$ cat config.mk
export PLATFORM = asap7
export DESIGN_NAME = rij_ctrl_fsm
export DESIGN_NICKNAME = d
export VERILOG_FILES = /design/src/rtl/rij_pkg.sv /design/src/rtl/rij_alu_op_dec.sv /design/src/rtl/rij_ctrl_fsm.sv
export SDC_FILE = /design/constraint.sdc
export NUM_CORES = 1
export LEC_CHECK = 0
export BUFFER_PORTS_ARGS = -buffer_cell BUFx2_ASAP7_75t_R
export CAP_MARGIN = 20
export CORE_MARGIN = 2
export CORE_UTILIZATION = 45
export CORNER = BC
export CTS_CLUSTER_SIZE = 20
export DETAILED_ROUTE_END_ITERATION = 10
export GPL_TIMING_DRIVEN = 0
export MAX_ROUTING_LAYER = M5
export PLACE_DENSITY = 0.72
export SYNTH_ARGS = -nofsm -noshare
export SYNTH_HDL_FRONTEND = slang
export SYNTH_SLANG_ARGS = --single-unit
$ cat constraint.sdc
# times in ps, capacitances in fF
create_clock -name clk -period 410 [get_ports clk]
set_clock_uncertainty 20 [all_clocks]
set_input_delay 20.5 -clock clk [delete_from_list [all_inputs] [get_ports clk]]
set_output_delay 20.5 -clock clk [all_outputs]
set_load 0.5 [all_outputs]
$ cat src/rtl/rij_pkg.sv
// Shared encodings for the RIJ multicycle controller: FSM states, opcodes, functs, ALU ops and mux selects.
// Also holds the helper that identifies instructions whose writeback is suppressed on overflow.
package rij_pkg;

   typedef enum logic [3:0] {
      ST_IF     = 4'd0,
      ST_ID     = 4'd1,
      ST_EX_R   = 4'd2,
      ST_EX_I   = 4'd3,
      ST_EX_MA  = 4'd4,
      ST_MEM_RD = 4'd5,
      ST_MEM_WR = 4'd6,
      ST_WB     = 4'd7,
      ST_BR     = 4'd8,
      ST_JMP    = 4'd9
   } rij_state_e;

   localparam logic [5:0] OP_RTYPE = 6'b000000;
   localparam logic [5:0] OP_ADDI  = 6'b001000;
   localparam logic [5:0] OP_ANDI  = 6'b001100;
   localparam logic [5:0] OP_ORI   = 6'b001101;
   localparam logic [5:0] OP_XORI  = 6'b001110;
   localparam logic [5:0] OP_SLTIU = 6'b001011;
   localparam logic [5:0] OP_LW    = 6'b100011;
   localparam logic [5:0] OP_SW    = 6'b101011;
   localparam logic [5:0] OP_BEQ   = 6'b000100;
   localparam logic [5:0] OP_BNE   = 6'b000101;
   localparam logic [5:0] OP_J     = 6'b000010;

   localparam logic [5:0] FN_AND  = 6'b100100;
   localparam logic [5:0] FN_OR   = 6'b100101;
   localparam logic [5:0] FN_XOR  = 6'b100110;
   localparam logic [5:0] FN_XNOR = 6'b100111;
   localparam logic [5:0] FN_ADD  = 6'b100000;
   localparam logic [5:0] FN_SUB  = 6'b100010;
   localparam logic [5:0] FN_SLTU = 6'b101011;
   localparam logic [5:0] FN_SLL  = 6'b000100;

   localparam logic [2:0] ALU_AND  = 3'b000;
   localparam logic [2:0] ALU_OR   = 3'b001;
   localparam logic [2:0] ALU_XOR  = 3'b010;
   localparam logic [2:0] ALU_XNOR = 3'b011;
   localparam logic [2:0] ALU_ADD  = 3'b100;
   localparam logic [2:0] ALU_SUB  = 3'b101;
   localparam logic [2:0] ALU_SLTU = 3'b110;
   localparam logic [2:0] ALU_SLL  = 3'b111;

   localparam logic [1:0] PC_SRC_SEQ = 2'b00;
   localparam logic [1:0] PC_SRC_BR  = 2'b01;
   localparam logic [1:0] PC_SRC_JMP = 2'b10;

   localparam logic [1:0] WRS_RD  = 2'b00;
   localparam logic [1:0] WRS_RT  = 2'b01;
   localparam logic [1:0] WDS_ALU = 2'b00;
   localparam logic [1:0] WDS_MEM = 2'b01;

   function automatic logic is_ovf_checked(input logic [5:0] op, input logic [5:0] funct);
      return (op == OP_ADDI) ||
             ((op == OP_RTYPE) && ((funct == FN_ADD) || (funct == FN_SUB)));
   endfunction

endpackage

$ cat src/rtl/rij_alu_op_dec.sv
// Combinational op/funct decode into ALU operation, immediate handling and legality.
// Zero latency; pure function of the instruction fields.
module rij_alu_op_dec
   import rij_pkg::*;
(
   input  logic [5:0] i_op,
   input  logic [5:0] i_funct,
   output logic [2:0] o_alu_op,
   output logic       o_imm_s,
   output logic       o_rt_imm_s,
   output logic       o_legal
);

   always_comb begin
      o_alu_op   = ALU_AND;
      o_imm_s    = 1'b0;
      o_rt_imm_s = 1'b0;
      o_legal    = 1'b0;
      case (i_op)
         OP_RTYPE: begin
            o_legal = 1'b1;
            case (i_funct)
               FN_AND:  o_alu_op = ALU_AND;
               FN_OR:   o_alu_op = ALU_OR;
               FN_XOR:  o_alu_op = ALU_XOR;
               FN_XNOR: o_alu_op = ALU_XNOR;
               FN_ADD:  o_alu_op = ALU_ADD;
               FN_SUB:  o_alu_op = ALU_SUB;
               FN_SLTU: o_alu_op = ALU_SLTU;
               FN_SLL:  o_alu_op = ALU_SLL;
               default: o_legal  = 1'b0;
            endcase
         end
         OP_ADDI: begin
            o_alu_op = ALU_ADD;  o_imm_s = 1'b1; o_rt_imm_s = 1'b1; o_legal = 1'b1;
         end
         OP_ANDI: begin
            o_alu_op = ALU_AND;  o_rt_imm_s = 1'b1; o_legal = 1'b1;
         end
         OP_ORI: begin
            o_alu_op = ALU_OR;   o_rt_imm_s = 1'b1; o_legal = 1'b1;
         end
         OP_XORI: begin
            o_alu_op = ALU_XOR;  o_rt_imm_s = 1'b1; o_legal = 1'b1;
         end
         OP_SLTIU: begin
            o_alu_op = ALU_SLTU; o_imm_s = 1'b1; o_rt_imm_s = 1'b1; o_legal = 1'b1;
         end
         // Loads/stores compute base + sign-extended offset.
         OP_LW, OP_SW: begin
            o_alu_op = ALU_ADD;  o_imm_s = 1'b1; o_rt_imm_s = 1'b1; o_legal = 1'b1;
         end
         OP_BEQ, OP_BNE: begin
            o_alu_op = ALU_SUB;  o_legal = 1'b1;
         end
         OP_J: o_legal = 1'b1;
         default: ;
      endcase
   end

endmodule

$ cat src/rtl/rij_ctrl_fsm.sv
// Multicycle RIJ control FSM: IF/ID then per-class execute, memory and writeback states.
// Latency 2-5 cycles per instruction, never stalls; reset overrides all outputs combinationally.
module rij_ctrl_fsm
   import rij_pkg::*;
(
   input  logic       clk,
   input  logic       rst,
   input  logic [5:0] op,
   input  logic [5:0] funct,
   input  logic       zf,
   input  logic       of,
   output logic [2:0] alu_op,
   output logic       pc_write,
   output logic [1:0] pc_src,
   output logic       ir_write,
   output logic       reg_write,
   output logic [1:0] w_r_s,
   output logic [1:0] wr_data_s,
   output logic       rt_imm_s,
   output logic       imm_s,
   output logic       mem_write,
   output logic       illegal,
   output logic [3:0] state
);

   rij_state_e r_state;
   rij_state_e w_next_state;
   logic [2:0] r_alu_op;
   logic       r_of;

   logic [2:0] w_dec_alu_op;
   logic       w_dec_imm_s;
   logic       w_dec_rt_imm_s;
   logic       w_dec_legal;

   rij_alu_op_dec u_dec (
      .i_op       (op),
      .i_funct    (funct),
      .o_alu_op   (w_dec_alu_op),
      .o_imm_s    (w_dec_imm_s),
      .o_rt_imm_s (w_dec_rt_imm_s),
      .o_legal    (w_dec_legal)
   );

   always_ff @(posedge clk) begin
      if (rst) begin
         r_state  <= ST_IF;
         r_alu_op <= ALU_AND;
         r_of     <= 1'b0;
      end else begin
         r_state <= w_next_state;
         if (r_state == ST_ID)
            r_alu_op <= w_dec_alu_op;
         if ((r_state == ST_EX_R) || (r_state == ST_EX_I))
            r_of <= of;
      end
   end

   always_comb begin
      w_next_state = ST_IF;
      case (r_state)
         ST_IF: w_next_state = ST_ID;
         ST_ID: begin
            if (w_dec_legal) begin
               case (op)
                  OP_RTYPE:                                  w_next_state = ST_EX_R;
                  OP_ADDI, OP_ANDI, OP_ORI, OP_XORI, OP_SLTIU: w_next_state = ST_EX_I;
                  OP_LW, OP_SW:                              w_next_state = ST_EX_MA;
                  OP_BEQ, OP_BNE:                            w_next_state = ST_BR;
                  OP_J:                                      w_next_state = ST_JMP;
                  default:                                   w_next_state = ST_IF;
               endcase
            end
         end
         ST_EX_R, ST_EX_I: w_next_state = ST_WB;
         ST_EX_MA:  w_next_state = (op == OP_LW) ? ST_MEM_RD : ST_MEM_WR;
         ST_MEM_RD: w_next_state = ST_WB;
         default:   w_next_state = ST_IF;
      endcase
   end

   always_comb begin
      alu_op    = r_alu_op;
      pc_write  = 1'b0;
      pc_src    = PC_SRC_SEQ;
      ir_write  = 1'b0;
      reg_write = 1'b0;
      w_r_s     = WRS_RD;
      wr_data_s = WDS_ALU;
      rt_imm_s  = 1'b0;
      imm_s     = 1'b0;
      mem_write = 1'b0;
      illegal   = 1'b0;
      state     = r_state;
      // The IR is only trustworthy after IF, so data selects follow it from ID on.
      if (r_state != ST_IF) begin
         w_r_s     = (op == OP_RTYPE) ? WRS_RD : WRS_RT;
         wr_data_s = (op == OP_LW) ? WDS_MEM : WDS_ALU;
         imm_s     = w_dec_imm_s;
      end
      case (r_state)
         ST_IF: begin
            ir_write = 1'b1;
            pc_write = 1'b1;
         end
         ST_ID:             illegal   = ~w_dec_legal;
         ST_EX_I, ST_EX_MA: rt_imm_s  = w_dec_rt_imm_s;
         ST_MEM_WR:         mem_write = 1'b1;
         ST_WB:             reg_write = ~(r_of & is_ovf_checked(op, funct));
         ST_BR: begin
            pc_src   = PC_SRC_BR;
            pc_write = (op == OP_BNE) ? ~zf : zf;
         end
         ST_JMP: begin
            pc_src   = PC_SRC_JMP;
            pc_write = 1'b1;
         end
         default: ;
      endcase
      if (rst) begin
         alu_op    = ALU_AND;
         pc_write  = 1'b0;
         pc_src    = PC_SRC_SEQ;
         ir_write  = 1'b0;
         reg_write = 1'b0;
         w_r_s     = WRS_RD;
         wr_data_s = WDS_ALU;
         rt_imm_s  = 1'b0;
         imm_s     = 1'b0;
         mem_write = 1'b0;
         illegal   = 1'b0;
         state     = ST_IF;
      end
   end

endmodule

; After elaboration in Yosys (flattened, before gate mapping)
; Cells that the tools add are included.
[word_totals]
regBits = 8
latch_bits = 0
ram_bits = 0
rom_bits = 0
in_bits = 16
out_inout_bits = 20
wordCells = 87
n_memories = 0
[classes]
add_sub_neg = 0
multipliers = 0
div_mod_pow = 0
order_cmp = 0
n_eq_ne = 27
shift = 0
n_mux = 35
n_bitwise = 4
reduce_logical = 18
[op_table]
columns = cell, n
row1 = $eq A6 B6 Y1 const B, 9
row2 = $eq A6 B4 Y1 const B, 5
row3 = $mux W1, 21
row4 = $pmux W3 S7, 1
row5 = $pmux W4 S5, 1
row6 = $eq A6 B3 Y1 const B, 3
row7 = $pmux W3 S6, 1
row8 = $eq A4 B3 Y1 const B, 4
row9 = $pmux W4 S4, 1
row10 = $reduce_or A10 Y1, 1
row11 = $eq A4 B2 Y1 const B, 2
row12 = $eq A4 B4 Y1 const B, 2
row13 = $mux W2, 4
row14 = $mux W4, 2
row15 = $reduce_or A2 Y1, 4
row16 = $reduce_or A8 Y1, 1
row17 = $reduce_or A7 Y1, 1
row18 = $eq A6 B2 Y1 const B, 1
row19 = $logic_not A6 Y1, 1
row20 = $reduce_or A3 Y1, 2
row21 = $reduce_or A5 Y1, 1
row22 = $eq A4 B1 Y1 const B, 1
row23 = $logic_not A4 Y1, 1
row24 = $pmux W1 S2, 2
row25 = other kinds (8), 12

; Longest topological paths before layout
; Gate-level depths: netlist of run 1.
[logic_depth]
word_depth = 8
mapped_depth = 7
mapped_depth_nobuf = 5

; Modules after synthesis
; From an unflattened synthesis of run 1, not the netlist that was laid out.
[unflattened]
cells_unflattened = 155
hier_area_um2 = 15.571
[modules_own_cells]
columns = module, instances, cells_each, area_each_um2, seq_area_each_um2
row1 = rij_ctrl_fsm, 1, 108, 11.445, 2.333
row2 = rij_alu_op_dec, 1, 47, 4.126, 0.000

; Worst setup path after synthesis of run 1
; Ideal clock, no wire load.
[synth_path]
kind = input to output
startpoint = in op[4]
endpoint = out pc_write
arrival_time_ps = 150.7
required_time_ps = 369.5
slack_ps = 218.8
stages = 6
n_path_buf = 1
cell_sequence = BUFx6f > OR3x2 > OR4x1 > XNOR2x1 > OR3x1 > OA211x2
[synth_via]
elab_chain_cells = 4
[synth_rtl]
columns = element, line_no
row1 = start: declaration, rij_ctrl_fsm.sv:8  ; input logic [5:0] op,
row2 = $eq A6 B3 Y1, rij_ctrl_fsm.sv:112  ; pc_write = (op == OP_BNE) ? ~zf : zf;
row3 = $mux W1, rij_ctrl_fsm.sv:112
row4 = $pmux W1 S2, rij_ctrl_fsm.sv:101  ; case (r_state)
row5 = $mux W1, rij_ctrl_fsm.sv:120  ; if (rst) begin
row6 = end: declaration, rij_ctrl_fsm.sv:13  ; output logic pc_write,
; Every way passes these cells.

; Worst setup path in the final report of run 1
; Ends and elaborated chain as after synthesis.

==> key figures, run 1 <==
Outcome
  – Outcome: completed

Synthesis
  – Synth async-reset ratio: 0%
  – Post-synthesis sequential area ratio: approximately 15%
  – Yosys top cell area share: 15.5%
  – Warnings from Yosys: 1
  – Most common cell in the netlist: NOR2x1
  – Mean area per synthesized cell: about 0.10 um2
  – Synth Register Bits: 8
  – Cells after synthesis: 144
  – Synth area leaders: DFFHQNx1 15%, NOR2x1 11%, AND3x1 7.0%
  – Distinct cells, synth: 32
  – Synth Cell Area: around 15 um2
  – Prevailing post-synth register cell: DFFHQNx1
  – Synth area leader: DFFHQNx1
  – Commonest cells post-synth: 19 x NOR2x1, 18 x INVx1, 12 x AND3x1

Placed design
  – GPL Wtd Cong: ~0.53
  – Port bufs: 29
  – Placed inst area: ~18 um2
  – Hpwl dp: 311 um

Floorplan
  – Site Rows: 20
  – Initial Utilization: approximately half
  – IO Pins: 36
  – Die Area: 95.8 um2
  – Core outline area: between 30 and 40 um2
  – Die width: between 9 and 10 um
  – Die Height: roughly 9.8 um

Global route
  – Tot GR Track Use: between 6 and 7%
  – Largest net degree at the start of global routing: 11
  – First-pass GRT wire length: slightly below 600 um
  – GR Overflow Total: 0
  – Vias in the first global route: 1267

STA
  – Min Tclk post-route: 226 ps
  – Slew Viols, Final: 0
  – Final Setup Violations: 0
  – Tightest Pin Transition: 40.0 ps
  – Fin crit share: roughly 55%
  – RSZ-0062 raised after global routing: no
  – Slew HR: between 80% and 90%
  – FMAX: roughly 4.4 GHz
  – Final hold vios: 0
  – Hold Slack: about 0.34 ps
  – Final setup TNS: 0 ps

Worst setup path
  – FF-to-FF End: r_state[1]
  – R2R Path Start: r_state[1]
  – Worst EP required: between 300 and 400 ps
  – Critical Path Fanout Max: 7
  – CP Capture Type: output pin
  – Crit path kind: input port to output pin
  – Worst setup SP type: input port
  – R2r worst-path depth: 7
  – Arrival @ worst endpoint: 185 ps
  – FF-to-FF setup slack: ~220 ps

Clock network
  – Root Buffer: BUFx2
  – # H-tree levels: 1
  – Reg clk slew, reported paths: roughly 11 ps
  – CTS tree: done
  – Total CTS buffers: 3
  – Later-pin clock latency in the skew report: approximately 28 ps
  – Sinks on Clock Net: 8
  – CTS resizes: 0
  – Clk buf depth: 2

Routing
  – Final WL: 371 um
  – Top Layer Used: M5
  – Vias: 1381
  – DR iter-0 viols: 55
  – First-pass iteration count of the detailed router: 2
  – WL/cell: between 1.5 and 2 um
  – M3 WL post-DR: 159 um
  – Vias per std cell: 6.31
  – M4 Wirelength: between 40 and 50 um
  – M2 wire length: 141 um
  – DRC violations left: 0
  – Antenna-violating nets left: 0

Min path
  – Endpoint, Worst Hold: r_alu_op[1]
  – Hold path startpoint: rst
  – Hold crit path type: input port to flop
  – Hold path depth: 3

Layout
  – NumNets Final: between 150 and 200
  – Filler cell count: 184
  – Ant diodes: 0
  – Share of cells above drive strength 1: a little over two fifths
  – Area Growth Syn to Fin: 24.5%
  – Final core occ: roughly three fifths
  – Finished Cell Area: 18.8 um2

Power
  – Static leakage: approximately 12 nW
  – PD cells: just under 7000 mW/mm2
  – VDD IR max: 0.00325 V

Run
  – Maxcap violations: 0
what timing repair did:
item,4_1_cts,5_1_grt
hold buffers,2,0
hold endpoints to repair,2,0
setup buffers,0,0
registers in the layout, summed over array words and instances, names as in the netlist:
signal / flops
r_of: 1
r_alu_op: 3
r_state: 4
how the worst max path moves through the flow:
| stage | from | to | slack (ps) | depth (start not counted) |
|---|---|---|---|---|
| 2_1_floorplan | op[4] | pc_write | 219 | 6 |
| 3_3_place_gp | op[5] | pc_write | 193 | 7 |
| 3_5_place_dp | op[5] | pc_write | 193 | 7 |
| 4_1_cts | op[4] | pc_write | 184 | 8 |
| 5_1_grt | op[4] | pc_write | 180 | 8 |
| 6_report | op[4] | pc_write | 184 | 8 |
power by group:
| group | switching [mW] | internal, mW |
|---|---|---|
| clock | 0.0100 | 0.00980 |
| combinational | 0.0338 | 0.0348 |
| sequential | 0.00260 | 0.0376 |
worst max-delay path, cell delays in order:
cell and delay, ps:
BUFx2 12, BUFx6f 14, OR3x2 28, OR4x1 32
XNOR2x1 17, OR3x1 20, OA211x2 27, BUFx2 14
final cells by class:
cell class                      count  area, um2  share of cell area, %
Buffer                             13       1.17                   6.22
Clock buffer                        3      0.219                   1.17
Inverter                           18      0.787                   4.20
Multi-Input combinational cell    104       10.7                   57.3
Sequential cell                     8       2.33                   12.4
Tap cell                           40       1.17                   6.22
Tie cell                            2     0.0875                  0.466
Timing Repair Buffer               31       2.26                   12.0
layer usage:
layer / global-route usage (%) / up-vias
M1: - / 572
M2: 10.5 / 695
M3: 7.56 / 91
M4: 2.62 / 23
M5: 2.53 / 0
M6: - / 0
M7: - / -
layout by cell type (no fill, tap or decap), types with 2 or more instances in the layout:
| cell type | count |
|---|---|
| NAND2x1 | 6 |
| INVx1 | 18 |
| NOR3x1 | 2 |
| AND5x1 | 4 |
| BUFx6f | 2 |
| OR2x2 | 3 |
| TIELOx1 | 2 |
| OA31x2 | 2 |
| AND4x1 | 7 |
| NOR2x1 | 19 |
| AND2x2 | 4 |
| OA211x2 | 7 |
| AO21x1 | 7 |
| AND3x1 | 12 |
| OR4x1 | 4 |
| OR3x1 | 8 |
| BUFx2 | 42 |
| XNOR2x2 | 2 |
| DFFHQNx1 | 8 |
| BUFx3 | 2 |
| OR3x2 | 2 |
| OA21x2 | 6 |
stage by stage:
stage	cells	total power [mW]	worst slack [ps]
after floorplan	145	0.0948	219
after global placement	214	0.109	193
after detailed placement	214	0.109	193
after CTS	219	0.129	184
after global routing	219	0.134	180
final	219	0.129	184
cells by family after synthesis:
logic type      count (synthesis)  synth area share [%]
compound gates                 27                  21.2
xor+xnor                        4                  4.35
simple gates                   73                  45.7
flops                           8                  15.5
buf+inv                        31                  13.0
other cells                     1                 0.290
Note: power is estimated with default switching activity, not from simulation.
==> run 2: changes to the inputs <==
Clock period 410 ps to 223 ps, I/O delays scaled along.
==> run 2 against run 1 <==
Against the previous run:
- worst hold slack improved by 0.87 ps
- first-iteration DRC count shrank 25%
- wire length fell by 0.27%
- critical path depth stayed put
- clock power is 84% higher
- global-route usage is essentially flat
- critical endpoint unchanged
==> key figures, run 2 (same netlist as run 1, synthesis figures left out) <==
Worst setup path
  – Arrival @ worst endpoint: 176 ps (-10 ps)
  – Worst EP required: 192 ps (-178 ps)
  – Worst setup SP type: input port
  – Critical Path Fanout Max: 7 (unchanged)
  – Crit path kind: input port to output pin
  – CP Capture Type: output pin
  – R2r worst-path depth: 7 (unchanged)

Placed design
  – Port bufs: 29 (unchanged)
  – GPL Wtd Cong: 0.532 (unchanged)
  – Hpwl dp: 311 um (unchanged)

Layout
  – Share of cells above drive strength 1: 43.7% (+1.3 points)
  – NumNets Final: 201 (+2.0%)
  – Final core occ: 61.7% (+0.94 points)
  – Top Registers: r_state x4, r_alu_op x3, r_of x1
  – Most frequent cells in the layout: 46 x BUFx2, 19 x NOR2x1, 18 x INVx1, 12 x AND3x1
  – Filler cell count: 183 (-0.54%)
  – Area Growth Syn to Fin: 26.4%
  – Most flops, register: r_state
  – Ant diodes: 0 (unchanged)
  – Most common cell after layout, fill and taps aside: BUFx2
  – Largest register FFs: 4 (unchanged)

Power
  – Switching Share: 36.0% (-0.074 points)
  – Gate power share: 53.7% (+0.3 points)
  – Net Sw Power: 85.7 uW (+85%)
  – Static leakage: 12.1 nW (+1.8%)
  – PD cells: 12500 mW/mm2 (+82%)
  – VDD IR max: 0.00600 V (+84%)
  – Sequential Power Share: 31.0% (-0.2 points)
  – Clock share of power: 15.3% (about the same)
  – Internal power: 152 uW (+85%)

Clock network
  – CTS tree: done
  – Root Buffer: BUFx2
  – Total CTS buffers: 3 (unchanged)
  – Hold buffer count at CTS: 6 (+4)
  – CTS resizes: 0 (unchanged)
  – Reg clk slew, reported paths: 12 ps (about the same)
  – Sinks on Clock Net: 8 (unchanged)
  – Post-CTS Setup Inserts: 0 (unchanged)
  – Clk buf depth: 2 (unchanged)
  – # H-tree levels: 1 (unchanged)
  – Later-pin clock latency in the skew report: 28 ps (about the same)

STA
  – Final Setup Violations: 0 (unchanged)
  – Min Tclk post-route: 207 ps
  – Fin crit share: 92.7%
  – Slew HR: 87.5% (about the same)
  – Slew Viols, Final: 0 (unchanged)
  – Tightest Pin Transition: 40.0 ps (+0.00266 ps)
  – Final setup TNS: 0 ps (unchanged)
  – Final hold vios: 0 (unchanged)
  – FMAX: 4.84 GHz
  – RSZ-0062 raised after global routing: no
  – Hold Slack: 1.21 ps (+0.868 ps)

Floorplan
  – Site Rows: 20 (unchanged)
  – Initial Utilization: 48.8% (unchanged)
  – IO Pins: 36 (unchanged)
  – Die width: 9.79 um (unchanged)
  – Die Area: 95.8 um2 (unchanged)
  – Die Height: 9.79 um (unchanged)
  – Core outline area: 30.9 um2 (unchanged)

Routing
  – DR iter-0 viols: 41 (-25%)
  – DRC violations left: 0 (unchanged)
  – WL/cell: 1.66 um (-2.1%)
  – Antenna-violating nets left: 0 (unchanged)
  – Vias: 1365 (-1.2%)
  – Vias per std cell: 6.12 (-2.9%)
  – Final WL: 370 um (-0.27%)
  – First-pass iteration count of the detailed router: 3 (+1)

Outcome
  – Outcome: completed

Global route
  – Vias in the first global route: 1291 (+1.9%)
  – Tot GR Track Use: 6.12% (+0.019 points)
  – GR Overflow Total: 0 (unchanged)
  – First-pass GRT wire length: 597 um (+0.67%)
  – Largest net degree at the start of global routing: 11 (unchanged)

Min path
  – Hold path depth: 4 (+1)
  – Hold crit path type: input port to flop

Run
  – Maxcap violations: 0 (unchanged)
-- run 2: per-layer routing --
layer / up-vias / global-route usage [%] / routed length [um]
M7: - / - / 0
M6: 0 / - / 0
M5: 0 / 2.53 / 27
M4: 23 / 2.37 / 38
M3: 74 / 7.65 / 156
M2: 688 / 10.7 / 148
M1: 580 / - / -
-- run 2: path summary, 6_finish.rpt --
check / startpoint / endpoint / slack (ps)
setup / recovery: op[4] / pc_write / 16
hold / removal: op[1] / r_state[3] / 1
setup reg to reg: r_state[1] / r_state[1] / 32
hold reg to reg: r_alu_op[2] / r_alu_op[2] / 24
-- run 2: cell type report --
| class | count | area [um2] | share of cell area (%) |
|---|---|---|---|
| plain buffers | 13 | 1.17 | 6.12 |
| clock buffers | 3 | 0.219 | 1.15 |
| inverters | 18 | 0.787 | 4.13 |
| multi-input cells | 104 | 10.7 | 56.4 |
| flip-flops and latches | 8 | 2.33 | 12.2 |
| well taps | 40 | 1.17 | 6.12 |
| tie cells | 2 | 0.0875 | 0.459 |
| repair buffers | 35 | 2.55 | 13.4 |
-- run 2: power groups by stage --
stage               logic (mW)  clock network, mW  registers, mW
finish                   0.128             0.0364         0.0738
global route             0.133             0.0394         0.0743
CTS                      0.128             0.0368         0.0739
detailed placement       0.126                  0         0.0755
global placement         0.124                  0         0.0755
floorplan               0.0992                  0         0.0751
-- run 2: critical path: stages --
cell and delay (ps):
BUFx2 12, BUFx6f 14, OR3x2 27, OR4x1 32
XNOR2x1 17, OR3x1 20, OA211x2 27, BUFx2 14
-- run 2: per-stage QoR --
step / cells / setup WS [ps] / area (um2) / total power, mW
finish: 223 / 16.2 / 19.1 / 0.238
CTS: 223 / 16.4 / 19.1 / 0.239
global placement: 214 / 25.0 / 18.4 / 0.200
detailed placement: 214 / 25.1 / 18.4 / 0.201
floorplan: 145 / 36.4 / 15.1 / 0.174
global route: 223 / 11.3 / 19.1 / 0.247
==> run 3: changes to the inputs <==
Settings changed: ABC_AREA set to 1.
==> run 3 against run 2 <==
Against the previous run:
- critical path type is now flop to output pin
- fmax shrank 3.7%
- sequential power grew 16%
- non-clock buffer count did not move
==> key figures, run 3 <==
Power
  – VDD IR max: 0.00722 V (+20%)
  – Gate power share: 57.1% (+3.4 points)
  – PD cells: 14200 mW/mm2 (+14%)
  – Static leakage: 12.6 nW (+4.1%)
  – Switching Share: 40.2% (+4.1 points)
  – Clock share of power: 12.7% (-2.6 points)
  – Sequential Power Share: 30.2% (-0.8 points)
  – Net Sw Power: 114 uW (+33%)
  – Internal power: 169 uW (+11%)

Synthesis
  – Yosys top cell area share: 15.5% (+0.073 points)
  – Warnings from Yosys: 1 (unchanged)
  – Synth Cell Area: 15.2 um2 (+0.77%)
  – Distinct cells, synth: 31 (-3.1%)
  – Commonest cells post-synth: 27 x NOR2x1, 14 x INVx1, 11 x AND3x1
  – Synth Register Bits: 8 (unchanged)
  – Mean area per synthesized cell: 0.108 um2 (+2.9%)
  – Post-synthesis sequential area ratio: 15.4% (-0.12 points)
  – Cells after synthesis: 141 (-2.1%)
  – Synth area leader: NOR2x1
  – Synth async-reset ratio: 0% (unchanged)
  – Synth area leaders: NOR2x1 16%, DFFHQNx1 15%, AOI21x1 6.9%
  – Most common cell in the netlist: NOR2x1
  – Prevailing post-synth register cell: DFFHQNx1

Layout
  – Register area: 2.35 um2 (+0.62%)
  – Multi-input gate area: 11.3 um2 (+5.4%)
  – Largest register FFs: 4 (unchanged)
  – Most frequent cells in the layout: 45 x BUFx2, 27 x NOR2x1, 14 x INVx1, 11 x AND3x1, 10 x NAND2x1
  – Area Growth Syn to Fin: 31.0%
  – Top Registers: r_state x4, r_alu_op x3, r_of x1
  – Ant diodes: 0 (unchanged)
  – Finished Cell Area: 19.9 um2 (+4.4%)
  – Most flops, register: r_state
  – Share of cells above drive strength 1: 46.6% (+2.8 points)
  – Filler cell count: 193 (+5.5%)
  – Most common cell after layout, fill and taps aside: BUFx2
  – NumNets Final: 207 (+3.0%)

Global route
  – First-pass GRT wire length: 531 um (-11%)
  – GR Overflow Total: 0 (unchanged)
  – Vias in the first global route: 1235 (-4.3%)
  – Largest net degree at the start of global routing: 11 (unchanged)
  – Tot GR Track Use: 5.36% (-0.75 points)

Floorplan
  – Core outline area: 30.9 um2 (unchanged)
  – Die Height: 9.81 um (+0.22%)
  – Die Area: 96.2 um2 (+0.45%)
  – Die width: 9.81 um (+0.22%)
  – IO Pins: 36 (unchanged)
  – Initial Utilization: 49.1% (+0.38 points)
  – Site Rows: 20 (unchanged)

STA
  – FMAX: 4.66 GHz (-3.7%)
  – Final hold vios: 0 (unchanged)
  – Final setup TNS: 0 ps (unchanged)
  – RSZ-0062 raised after global routing: no
  – Slew Viols, Final: 0 (unchanged)
  – Tightest Pin Transition: 40.2 ps (+0.287 ps)
  – Min Tclk post-route: 215 ps (+7.99 ps)
  – Fin crit share: 96.3% (+3.6 points)
  – Final Setup Violations: 0 (unchanged)
  – Slew HR: 87.4% (-0.090 points)

Clock network
  – Later-pin clock latency in the skew report: 27 ps (about the same)
  – Reg clk slew, reported paths: 11 ps (about the same)
  – Total CTS buffers: 3 (unchanged)
  – # H-tree levels: 1 (unchanged)
  – CTS tree: done
  – Root Buffer: BUFx2
  – Clk buf depth: 2 (unchanged)
  – Sinks on Clock Net: 8 (unchanged)

Placed design
  – Placed inst area: 18.8 um2 (+2.2%)
  – Hpwl dp: 291 um (-6.6%)
  – GPL Wtd Cong: 0.509 (-4.3%)
  – Port bufs: 33 (+14%)

Routing
  – First-pass iteration count of the detailed router: 1 (-2)
  – Vias per std cell: 5.41 (-12%)
  – DR iter-0 viols: 0 (-100%)
  – Vias: 1238 (-9.3%)
  – Antenna-violating nets left: 0 (unchanged)
  – Final WL: 323 um (-13%)
  – DRC violations left: 0 (unchanged)
  – WL/cell: 1.41 um (-15%)

Worst setup path
  – R2R Path Start: r_state[1]
  – CP Launch Point: r_state[1]
  – Worst EP required: 192 ps (about the same)
  – Critical-path top delay cell: DFFHQNx2
  – CP cell instances: INVx3 > NOR2x1 > NAND2x2 > NOR2x2 > INVx2 > NOR3x1 > BUFx2
  – Crit path largest cell delay: 49 ps (+17 ps)
  – Critical Path Fanout Max: 6 (-1)
  – Arrival @ worst endpoint: 184 ps (+8 ps)
  – Worst setup SP type: flop
  – Crit path kind: flop to output pin
  – CP Capture Type: output pin

Outcome
  – Outcome: completed

Min path
  – Hold crit path type: input port to flop
  – Hold path startpoint: funct[2]

Run
  – Maxcap violations: 0 (unchanged)
-- run 3: area by class of cell --
type	instances	share of cell area, %
inverters	22	5.71
plain buffers	4	1.76
well taps	40	5.86
flip-flops and latches	8	11.8
tie cells	2	0.440
clock buffers	3	1.10
repair buffers	44	16.4
multi-input cells	106	56.9
-- run 3: logic make-up (layout without fill, tap and decap cells) --
family | Yosys count | in the layout | synth area share (%)
simple gates | 78 | 78 | 53.3
compound gates | 27 | 27 | 20.2
buf+inv | 26 | 73 | 9.79
flops | 8 | 8 | 15.4
other cells | 1 | 2 | 0.288
xor+xnor | 1 | 1 | 1.06
-- run 3: worst max-delay path, delay by kind of cell, from the launching register on --
family / cells / cell delay [ps]
and+or+nand+nor: 4 / 66
DFF: 1 / 49
buffers and inverters: 3 / 39
-- run 3: worst paths after layout --
kind            endpoint  slack [ps]  cells after the start
max              illegal           8                      7
min          r_alu_op[0]           1                      4
min reg2reg         r_of          28                      2
max reg2reg  r_alu_op[1]          43                      7
-- run 3: power by group through the flow --
stage / clock network, mW / registers [mW] / logic (mW)
2_1_floorplan: 0 / 0.0862 / 0.116
3_3_place_gp: 0 / 0.0869 / 0.148
3_5_place_dp: 0 / 0.0873 / 0.149
4_1_cts: 0.0355 / 0.0860 / 0.152
5_1_grt: 0.0379 / 0.0861 / 0.170
6_report: 0.0359 / 0.0855 / 0.161
-- run 3: timing repair --
action | in CTS | in global routing
hold buffers | 7 | 0
pin swaps | 0 | 1
resized for setup | 1 | 0
endpoints found under the setup margin | 1 | 1
cloned | 0 | 0
setup buffers | 0 | 4
hold endpoints to repair | 3 | 0
-- run 3: metrics by stage --
stage	util (%)	setup slack, ps	hold slack (ps)	power, mW	instances
floorplan	-	38.2	-6.50	0.202	142
CTS	63.3	0.220	1.83	0.273	225
finish	64.4	8.25	1.37	0.283	229
detailed placement	60.8	25.8	8.70	0.236	215
global placement	60.8	27.6	8.58	0.235	215
global route	64.4	2.12	2.54	0.294	229
-- run 3: per-layer routing --
metal	track usage, %	wire length [um]
M2	7.61	109
M3	8.71	163
M4	0.955	19
M5	2.70	31
M6	-	0
M7	-	0
